===== src/rtl/handshakes_delay_valid.sv =====
// Two-entry valid/ready register slice: a main register drives the downstream port
// and a skid register absorbs the one word in flight when downstream stalls.
module handshakes_delay_valid #(
  parameter int WORD_WIDTH = 8
) (
  input  logic                  clk,
  input  logic                  rst_n,
  input  logic                  up_valid,
  input  logic [WORD_WIDTH-1:0] up_data,
  output logic                  up_ready,
  output logic                  down_valid,
  output logic [WORD_WIDTH-1:0] down_data,
  input  logic                  down_ready,
  output logic [1:0]            occupancy,
  output logic [15:0]           xfer_cnt
);

  typedef enum logic [1:0] {
    EMPTY = 2'd0,
    ONE   = 2'd1,
    TWO   = 2'd2
  } state_t;

  state_t                state_q, state_d;
  logic [WORD_WIDTH-1:0] main_q, main_d;
  logic [WORD_WIDTH-1:0] skid_q, skid_d;
  logic                  up_ready_q, up_ready_d;
  logic                  down_valid_q, down_valid_d;
  logic [15:0]           xfer_cnt_q, xfer_cnt_d;
  logic                  up_xfer;
  logic                  dn_xfer;

  assign up_xfer = up_valid & up_ready_q;
  assign dn_xfer = down_valid_q & down_ready;

  always_comb begin
    state_d = state_q;
    main_d  = main_q;
    skid_d  = skid_q;
    unique case (state_q)
      EMPTY: begin
        if (up_xfer) begin
          main_d  = up_data;
          state_d = ONE;
        end
      end
      ONE: begin
        if (up_xfer && dn_xfer) begin
          main_d = up_data;
        end else if (up_xfer) begin
          skid_d  = up_data;
          state_d = TWO;
        end else if (dn_xfer) begin
          state_d = EMPTY;
        end
      end
      TWO: begin
        // Upstream is blocked here, so only a drain can change anything.
        if (dn_xfer) begin
          main_d  = skid_q;
          state_d = ONE;
        end
      end
      default: state_d = EMPTY;
    endcase

    up_ready_d   = (state_d != TWO);
    down_valid_d = (state_d != EMPTY);
    xfer_cnt_d   = xfer_cnt_q + {15'd0, dn_xfer};
  end

  always_ff @(posedge clk) begin
    if (!rst_n) begin
      state_q      <= EMPTY;
      main_q       <= '0;
      skid_q       <= '0;
      up_ready_q   <= 1'b0;
      down_valid_q <= 1'b0;
      xfer_cnt_q   <= 16'd0;
    end else begin
      state_q      <= state_d;
      main_q       <= main_d;
      skid_q       <= skid_d;
      up_ready_q   <= up_ready_d;
      down_valid_q <= down_valid_d;
      xfer_cnt_q   <= xfer_cnt_d;
    end
  end

  assign up_ready   = up_ready_q;
  assign down_valid = down_valid_q;
  assign down_data  = main_q;
  assign occupancy  = state_q;
  assign xfer_cnt   = xfer_cnt_q;

endmodule


===== config.mk =====
export PLATFORM = ihp-sg13g2
export DESIGN_NAME = handshakes_delay_valid
export DESIGN_NICKNAME = d
export VERILOG_FILES = /design/src/rtl/handshakes_delay_valid.sv
export SDC_FILE = /design/constraint.sdc
export NUM_CORES = 1
export LEC_CHECK = 0
export BUFFER_PORTS_ARGS = -buffer_cell sg13g2_buf_2
export CAP_MARGIN = 40
export CORE_AREA = 30 30 136 139
export CTS_BUF_LIST = sg13g2_buf_4 sg13g2_buf_8
export DETAILED_ROUTE_END_ITERATION = 8
export DIE_AREA = 0 0 166 169
export SLEW_MARGIN = 20
export SYNTH_ARGS = -nofsm -noshare
export SYNTH_HDL_FRONTEND = slang
export SYNTH_SLANG_ARGS = --single-unit

===== constraint.sdc =====
create_clock -name clk -period 1 [get_ports clk]
set_input_delay 0.2 -clock clk [delete_from_list [all_inputs] [get_ports clk]]
set_output_delay 0.2 -clock clk [all_outputs]
set_load 0.02 [all_outputs]

==> results of run 1 <==
worst max path at each step:
stage | startpoint | to | slack [ps]
2_1_floorplan | xfer_cnt[2] | xfer_cnt[15] | 10
3_3_place_gp | down_ready | xfer_cnt[8] | 10
5_1_grt | occupancy[1] | skid_q[7] | -40
4_1_cts | xfer_cnt[7] | xfer_cnt[15] | 30
3_5_place_dp | down_ready | xfer_cnt[12] | -5
6_report | occupancy[1] | skid_q[7] | 40
layout make-up:
class / instances / share of cell area [%]
sequential: 36 / 41.55
multi-input combinational: 134 / 32.88
timing repair buffer: 72 / 15.38
tie: 36 / 6.117
clock buffer: 9 / 3.059
clock inverter: 4 / 0.5098
inverter: 4 / 0.5098
registers in the layout (all words and copies together) (netlist names):
signal      count
skid_q          8
occupancy       2
xfer_cnt       16
down_valid      1
up_ready        1
down_data       8
worst max-delay path, delay by kind of cell, from the launching register on:
| kind | cells | cell delay, ps |
|---|---|---|
| buf+inv | 1 | 150 |
| flops | 1 | 190 |
| simple gates | 3 | 440 |
| compound gates | 1 | 60 |
cells in the final DEF, fill, tap and decap left out, types with 2 or more instances in the layout:
cell              n
sg13g2_nand3_1    7
sg13g2_buf_2     43
sg13g2_mux2_1     8
sg13g2_and2_1     4
sg13g2_nand4_1   14
sg13g2_and4_1     4
sg13g2_buf_4     10
sg13g2_nand3b_1   2
sg13g2_nor2_1    17
sg13g2_buf_8      3
sg13g2_dfrbpq_1  30
sg13g2_dfrbpq_2   6
sg13g2_xor2_1     7
sg13g2_inv_1      8
sg13g2_a21o_1     2
sg13g2_xnor2_1    7
sg13g2_nand2_1   21
sg13g2_a21oi_2    3
sg13g2_buf_1     25
sg13g2_nand2b_1   8
sg13g2_tiehi     36
sg13g2_o21ai_1   11
sg13g2_a21oi_1   10
sg13g2_or2_1      2
power by group through the flow:
stage               Combinational, mW  Sequential (mW)  Clock [mW]
global route                    0.230             2.02       0.767
floorplan                       0.103             2.06           0
finish                          0.206             2.02       0.689
global placement                0.197             2.04           0
detailed placement              0.198             2.04           0
CTS                             0.199             2.01       0.715
layer usage:
layer	share of wire, %	up-vias	global-route usage [%]
Metal5	0	-	0
Metal4	1.0	0	0
Metal3	40	23	4.724
Metal2	59	660	8.873
Metal1	-	848	-
logic make-up (layout without fill, tap and decap cells):
logic type,Yosys count,after routing
AND/OR/NAND/NOR,86,86
flip-flops,36,36
AO/OA/AOI/OAI,26,26
buffers and inverters,15,89
XOR/XNOR,14,14
multiplexers,8,8
other,1,36
per-stage QoR:
stage | hold WS [ps] | cells | setup WS [ps] | setup TNS, ps | utilization, %
2_1_floorplan | 282.4 | 221 | 10.04 | 0 | -
6_report | 151.8 | 295 | 40.38 | 0 | 38.21
4_1_cts | 141.9 | 291 | 30.12 | 0 | 37.42
3_3_place_gp | 280.8 | 278 | 10.86 | 0 | 36.06
5_1_grt | 130.9 | 295 | -39.68 | -210.3 | 38.21
3_5_place_dp | 282.8 | 278 | -4.542 | -6.611 | 36.06
repair_timing:
| item | 4_1_cts | 5_1_grt |
|---|---|---|
| setup buffers | 0 | 5 |
| endpoints found under the setup margin | 0 | 20 |
| resized for setup | 0 | 13 |
==> results_dict.tcl, run 1 <==
set metrics [dict create \
    hold_path.startpoint "up_data[2]" \
    floorplan.rows 28 \
    cell_internal_pwr_mw 2.426 \
    worst_path_max_delay_cell "sg13g2_dfrbpq_2" \
    timing.final.setup_violations 0 \
    slew_headroom_pct 91.65 \
    power.leakage_nw 443.4 \
    design_power_total_mw 2.911 \
    rr_endpoint "skid_q[7]" \
    number_of_remaining_drc_errors 0 \
    ir_worst_vdd_mv 6.671 \
    seq_area_um2 1774 \
    finalWirelength_um 6780 \
    ys_seq_elements 36 \
    area_growth_pct 29.41 \
    fin_crit_ps 959.6 \
    power_density_nw_per_um2 681.6 \
    wl_metal3_um 2722 \
    placed_cell_area_um2 4030 \
    gp_routability_congestion 0.4891 \
    wire_length_of_the_first_global_routing_pass_um 9957 \
    hold_viol 0 \
    yosys-top-cells-count "36 x sg13g2_dfrbpq_1, 22 x sg13g2_nand2_1, 17 x sg13g2_nor2_1" \
    drtPass1Iterations 4 \
    worst_clock_skew_ps 4.270 \
    final-max-slew-violation-count 0 \
    hold_path_end "skid_q[2]" \
    final_cell_area_um2 4271 \
    total_area_of_multi_input_combinational_cells_um2 1404 \
    worstMarginPinSlew_ps 209.4 \
    worstSetupEndpointType "flip-flop" \
    worstRegToRegCells 5 \
    grt_start_max_net_pins 9 \
    proportion_of_power_drawn_by_combinational_gates_pct 7.1 \
    detail-route-antenna-nets 0 \
    clk_root_buffer_cell "sg13g2_buf_4" \
    dpl.hpwl_um 5319 \
    final_min_period_over_clock_period_pct 95.96 \
    outcome "complete, no violations" \
    cts_tree "built" \
    final_layout_size_suffix_gt1_share_pct 23.39 \
    cp.required_ps 1110 \
    cts_sinks 36 \
    seq_power_share_pct 69.3 \
    synth_mux_area_share_pct 4.398 \
    yosys_warnings 1 \
    synth_xor_xnor_area_share_pct 6.157 \
    max_cap_violations 0 \
    yosysTopAreaCellShare_pct 53.44 \
    power.clock.fraction_pct 23.7 \
    synth_area_um2 3300 \
    cts_buffers 9 \
    first_global_vias 1593 \
    grtUsageTotal_pct 3.271 \
    grt_antenna_before_repair 0 \
    detailroute.via_count 1531 \
    worst-endpoint-arrival_ps 1070 \
    wl_metal4_um 70 \
    min_path_cells 3 \
    n_antenna_cell 0 \
    floorplan.die_area_um2 28050 \
    clk_path_buf_depth 2 \
    area_fraction_in_compound_gates_after_synthesis_pct 7.367 \
    placement.io_buffers 39 \
    syn-instance-count 186 \
    holdCritPathClass "in2reg" \
    ys_dominant_reg_cell "sg13g2_dfrbpq_1" \
    critical_path.max_stage_delay_ps 190 \
    die_h_um 169 \
    grt_overflow 0 \
    design.portCount 40 \
    synthesis.area_per_instance_um2 17.74 \
    die_x_um 166 \
    clk_pin_slew_ps 40 \
    ctsHoldBuffers 0 \
    pins_over_their_fanout_limit 0 \
    regToRegSetupSlack_ps 40 \
    worstReg2RegStart "occupancy[1]" \
    fmaxAchievable_mhz 1042 \
    route.detailed.vias_per_inst 5.190 \
    num-nets-final 305 \
    crit_path_max_fanout 6 \
    power.switching_fraction_pct 16.64 \
    wl_metal2_um 3987 \
    yosysSeqAreaShare_pct 53.44 \
    net-switching-power_uw 484.3 \
    start_kind "flip-flop" \
    tapCellCount 0 \
    routedWlPerCell_um 22.98 \
    rsz0062_at_grt "yes" \
    post_synth_num_cell_types 27 \
    ys_top_cells_by_area "sg13g2_dfrbpq_1 53%, sg13g2_nand2_1 4.8%, sg13g2_nand4_1 4.6%, sg13g2_mux2_1 4.4%, sg13g2_nor2_1 3.7%" \
    fillCellCount 741 \
    htree_levels 3 \
    yosysMostFrequentCell "sg13g2_dfrbpq_1" \
    simple_gate_share_of_the_synthesized_area_pct 23.58 \
    path_class "reg2reg" \
    floorplan.initialDensity_pct 29.53 \
    worstPathCellList "nand3b_1 > nor3_2 > buf_2 > nand2b_1 > a21oi_2" \
    drtIter0Drc 56 \
    worst_skew_pair.late_latency_ps 230 \
    synth_top_area_cell "sg13g2_dfrbpq_1" \
    synth_comb_area_leader "simple AND/OR/NAND/NOR gates" \
    core_outline_area_um2 11180 \
]
Power figures use the tool's default switching activity.
==> inputs of run 2 (changes only) <==
- CORE_AREA: 30 30 136 139 -> 30 30 112 115
- CTS_CLUSTER_DIAMETER: not set -> 120
- DIE_AREA: 0 0 166 169 -> 0 0 142 145
- PLACE_DENSITY: not set -> 0.78
==> results_dict.tcl, run 2 (synthesis results as in run 1) <==
set metrics [dict create \
    mostFrequentLayoutCell "sg13g2_buf_2" \
    worstSetupEndpointType "flip-flop" \
    num-nets-final 310 \
    drtPass1Iterations 4 \
    place_inst 277 \
    timing.critical_path.from "occupancy[1]" \
    gp_routability_congestion 0.4785 \
    timing.final.setup_violations 8 \
    grt_antenna_before_repair 0 \
    routedWlPerCell_um 22.21 \
    wl_metal2_um 3928 \
    cts_buffers 9 \
    tapCellCount 0 \
    wl_metal4_um 139 \
    worstPathCellList "nand3b_1 > buf_2 > nor3_2 > buf_2 > nand2b_1 > a21oi_2" \
    fmaxAchievable_mhz 965.9 \
    max_cap_violations 0 \
    final_min_period_over_clock_period_pct 103.5 \
    crit_path_max_fanout 5 \
    setup_total_negative_slack_ps -149.5 \
    design.portCount 40 \
    timing.critical_path.max_delay_family "simple AND/OR/NAND/NOR gates" \
    route.detailed.vias_per_inst 5.325 \
    rsz0062_at_grt "yes" \
    holdCritPathClass "in2reg" \
    floorplan.rows 22 \
    utilization_pct 64.17 \
    n_antenna_cell 0 \
    worstReg2RegStart "occupancy[1]" \
    area_growth_pct 31.94 \
    outcome "finished, violations left" \
    die_x_um 142 \
    worstRegToRegCells 6 \
    hold_viol 0 \
    critical_path.max_stage_delay_ps 200 \
    drtIter0Drc 102 \
    regToRegSetupSlack_ps -40 \
    detail-route-antenna-nets 0 \
    start_kind "flip-flop" \
    path_class "reg2reg" \
    rr_endpoint "skid_q[2]" \
    cp.required_ps 1100 \
    detailroute.via_count 1608 \
    worst_skew_pair.late_latency_ps 230 \
    clk_root_buffer_cell "sg13g2_buf_4" \
    core_outline_area_um2 6786 \
    layoutNonFillerInstCount 302 \
    clk_path_buf_depth 2 \
    floorplan.die_area_um2 20590 \
    largest_register_ffs 16 \
    htree_levels 3 \
    worst_clock_skew_ps 7.687 \
    die_h_um 145 \
    layout.cells.most_common_list "46 x sg13g2_buf_2, 36 x sg13g2_tiehi, 27 x sg13g2_dfrbpq_1" \
    timing.final.ws_setup_ps -35.31 \
    final-max-slew-violation-count 0 \
    first_global_vias 1601 \
    slew_headroom_pct 92.56 \
    cp.depth 6 \
    pins_over_their_fanout_limit 0 \
    grt_overflow 0 \
    final_layout_size_suffix_gt1_share_pct 26.82 \
    failing_checks "setup timing" \
    cp_num_buf_inv 2 \
    finalWirelength_um 6708 \
    power_density_nw_per_um2 672.8 \
    cts_tree "built" \
    dpl.hpwl_um 5286 \
    placement.io_buffers 39 \
    wire_length_of_the_first_global_routing_pass_um 10090 \
    worst-endpoint-arrival_ps 1130 \
    fin_crit_ps 1035 \
    worstMarginPinSlew_ps 186.5 \
    power.leakage_nw 173.1 \
    clk_pin_slew_ps 40 \
    worst_path_max_delay_cell "sg13g2_dfrbpq_2" \
    ctsHoldBuffers 0 \
    grtUsageTotal_pct 4.454 \
    worst_setup_path_endpoint "skid_q[2]" \
    ir_worst_vdd_mv 4.288 \
    cts_sinks 36 \
    floorplan.initialDensity_pct 48.64 \
    grt_start_max_net_pins 9 \
    number_of_remaining_drc_errors 0 \
    worst_path_most_repeated_cell "sg13g2_buf_2" \
    wl_metal3_um 2640 \
]
[run 2: cell count changes in the layout (fill, tap and decap cells not counted), moves of 2 or more]
cell,previous run,this run
sg13g2_nand2_1,21,17
sg13g2_dfrbpq_1,30,27
sg13g2_dfrbpq_2,6,9
sg13g2_nand2_2,1,5
sg13g2_inv_1,8,10
sg13g2_buf_2,43,46
[run 2: area by class of cell]
cell class	count	area [um2]
Clock buffer	9	130.6
Fill cell	348	2431
Sequential cell	36	1780
Tie cell	36	261.3
Multi-Input combinational cell	134	1413
Inverter	4	21.77
Timing Repair Buffer	77	714.9
Clock inverter	6	32.66
[run 2: repair_timing]
| item | in CTS | in global routing |
|---|---|---|
| gates resized for setup | 2 | 25 |
| setup buffers | 3 | 7 |
| pin swaps | 2 | 24 |
| endpoints found under the hold margin | 0 | 0 |
| endpoints found under the setup margin | 9 | 25 |
[run 2: per-stage QoR]
step / cell area (um2) / setup WS, ps / power [mW] / hold WS (ps)
2_1_floorplan: 3560 / 10.04 / 2.158 / 282.4
4_1_cts: 4213 / 4.696 / 2.929 / 148.6
3_3_place_gp: 4024 / -10.09 / 2.230 / 278.9
5_1_grt: 4355 / -85.11 / 3.033 / 138.8
6_report: 4355 / -35.31 / 2.930 / 155.7
3_5_place_dp: 4024 / -24.79 / 2.235 / 284.4
[run 2: tightest hold or removal path, cell delays in order]
cell and delay, ps:
sg13g2_buf_2 60, sg13g2_nand2_2 30, sg13g2_a21oi_1 50
[run 2: how the worst min path moves through the flow]
| stage | startpoint | endpoint | slack [ps] | depth (start not counted) |
|---|---|---|---|---|
| finish | up_data[0] | skid_q[0] | 160 | 3 |
| global route | up_data[3] | skid_q[3] | 140 | 3 |
| CTS | up_data[0] | skid_q[0] | 150 | 3 |
| detailed placement | down_data[0] | down_data[0] | 280 | 2 |
| global placement | down_data[7] | down_data[7] | 280 | 2 |
| floorplan | skid_q[6] | skid_q[6] | 280 | 2 |
[run 2: per-layer routing]
layer / vias up / track usage, % / share of wire, %
Metal5: - / 0 / 0
Metal2: 723 / 11.79 / 59
Metal3: 24 / 6.539 / 39
Metal1: 861 / - / -
Metal4: 0 / 0 / 2.1
[run 2: where the power goes]
part	switching [mW]	internal, mW
combinational	0.125	0.0933
clock	0.347	0.348
sequential	0.0181	2.00
total	0.490	2.44
==> inputs of run 3 (changes only) <==
- PLACE_DENSITY: 0.78 -> not set
- PLACE_DENSITY_LB_ADDON: not set -> 0.08
==> results_dict.tcl, run 3 (synthesis results as in run 1) <==
set metrics [dict create \
    outcome "finished, violations left" \
    failing_checks "setup timing" \
    final_layout_size_suffix_gt1_share_pct 23.93 \
    ir_worst_vdd_mv 9.015 \
    pins_over_their_fanout_limit 0 \
    cell_internal_pwr_mw 2.441 \
    fin_crit_ps 1002 \
    power.clock.fraction_pct 24.0 \
    clk_path_buf_depth 2 \
    tapCellCount 0 \
    ctsHoldBuffers 0 \
    area_growth_pct 31.34 \
    grt_util_metal2_pct 11.06 \
    timing.critical_path.max_delay_family "buffers and inverters" \
    floorplan.die_area_um2 20590 \
    clk_pin_slew_ps 50 \
    hold_viol 0 \
    worstReg2RegStart "occupancy[1]" \
    grt_start_max_net_pins 9 \
    cts_sinks 36 \
    die_x_um 142 \
    detailroute.via_count 1550 \
    final_cell_area_um2 4335 \
    fmaxAchievable_mhz 998.0 \
    seq_power_share_pct 68.7 \
    timing.critical_path.from "occupancy[1]" \
    first_global_vias 1537 \
    routedWlPerCell_um 21.28 \
    whs_ps 159.0 \
    power.leakage_nw 173.1 \
    cts_tree "built" \
    grt_overflow 0 \
    clk_root_buffer_cell "sg13g2_buf_4" \
    drtIter0Drc 108 \
    floorplan.initialDensity_pct 48.64 \
    dpl.hpwl_um 5145 \
    layout.cells.most_common_list "46 x sg13g2_buf_2, 36 x sg13g2_tiehi, 31 x sg13g2_dfrbpq_1" \
    drtPass1Iterations 4 \
    worst_path_max_delay_cell "sg13g2_dfrbpq_2" \
    use_metal4_pct 0 \
    rsz0062_at_grt "yes" \
    slew_headroom_pct 92.26 \
    max_cap_violations 0 \
    final_min_period_over_clock_period_pct 100.2 \
    power.switching_fraction_pct 16.78 \
    worst-endpoint-arrival_ps 1100 \
    largest_register_ffs 16 \
    placed_cell_area_um2 4061 \
    power_density_nw_per_um2 676.7 \
    wire_length_of_the_first_global_routing_pass_um 9604 \
    number_of_remaining_drc_errors 0 \
    dp_slack_ps -34.34 \
    cp_num_buf_inv 3 \
    worstMarginPinSlew_ps 194.1 \
    holdCritPathClass "in2reg" \
    grtUsageTotal_pct 4.214 \
    route.detailed.vias_per_inst 5.082 \
    design_power_total_mw 2.933 \
    die_h_um 145 \
    worst_path_most_repeated_cell "sg13g2_buf_1" \
    finalWirelength_um 6491 \
    detail-route-antenna-nets 0 \
    proportion_of_power_drawn_by_combinational_gates_pct 7.3 \
    worstSetupEndpointType "flip-flop" \
    net-switching-power_uw 492.1 \
    metal3_usage_pct 6.262 \
    worst_clock_skew_ps 6.355 \
    mostFrequentLayoutCell "sg13g2_buf_2" \
    worstPathCellList "buf_1 > buf_1 > nand3_1 > a21o_1 > and2_2 > buf_8 > o21ai_1" \
    timing.final.setup_violations 3 \
    setup_total_negative_slack_ps -4.536 \
    cts_buffers 9 \
    cp.required_ps 1100 \
    core_outline_area_um2 6786 \
    final-max-slew-violation-count 0 \
    num-nets-final 312 \
    grt_antenna_before_repair 0 \
    start_kind "flip-flop" \
    timing.final.ws_setup_ps -2.035 \
    worst_skew_pair.late_latency_ps 230 \
    globalRoute.busiestLayer "Metal2" \
    n_antenna_cell 0 \
    placement.io_buffers 39 \
    critical_path.max_stage_delay_ps 200 \
    floorplan.rows 22 \
    gp_routability_congestion 0.5003 \
    path_class "reg2reg" \
    crit_path_max_fanout 8 \
    design.portCount 40 \
    htree_levels 3 \
    hold_path.startpoint "up_data[5]" \
]
[run 3: cell types whose count changed in the layout (fill, tap and decap cells not counted), moves of 3 or more]
cell	change
sg13g2_nand2_2	-3
sg13g2_dfrbpq_2	-4
sg13g2_buf_1	+3
sg13g2_nand2_1	+3
sg13g2_dfrbpq_1	+4
[run 3: repair_timing]
item                                    4_1_cts  5_1_grt
cloned                                        0        0
gates resized for setup                       0       16
endpoints found under the hold margin         0        0
endpoints found under the setup margin        1       22
setup buffers                                 0        6
pin swaps                                     1       19
[run 3: through the flow]
| stage | std cells | utilization [%] |
|---|---|---|
| after global routing | 305 | 63.88 |
| after detailed placement | 283 | 59.84 |
| after global placement | 283 | 59.84 |
| after CTS | 299 | 62.33 |
| after floorplan | 221 | - |
| final | 305 | 63.88 |
[run 3: path summary, 6_finish.rpt]
check | end | slack (ps) | cells after the start
max | down_data[7] | -2 | 7
min | skid_q[5] | 160 | 3
max reg2reg | down_data[7] | -2 | 7
min reg2reg | down_data[0] | 290 | 2
[run 3: final cells by class]
type,count,area (um2)
flip-flops and latches,36,1773
repair buffers,79,713.1
inverters,4,21.77
multi-input cells,134,1397
fillers,364,2451
clock inverters,7,38.10
tie cells,36,261.3
clock buffers,9,130.6
[run 3: per-layer routing]
layer	vias up	routed length, um
Metal1	865	-
Metal2	654	3735
Metal3	31	2561
Metal4	0	194
Metal5	-	0
[run 3: power by group through the flow]
stage | logic [mW] | clock network, mW | registers [mW]
2_1_floorplan | 0.103 | 0 | 2.06
5_1_grt | 0.236 | 0.775 | 2.02
3_3_place_gp | 0.197 | 0 | 2.04
4_1_cts | 0.200 | 0.727 | 2.01
3_5_place_dp | 0.200 | 0 | 2.04
6_report | 0.213 | 0.705 | 2.02
[run 3: worst min-delay path, delay by kind of cell]
kind	cells	cell delay, ps
AOI/OAI and AO/OA	1	50
and+or+nand+nor	1	30
buffers and inverters	1	60
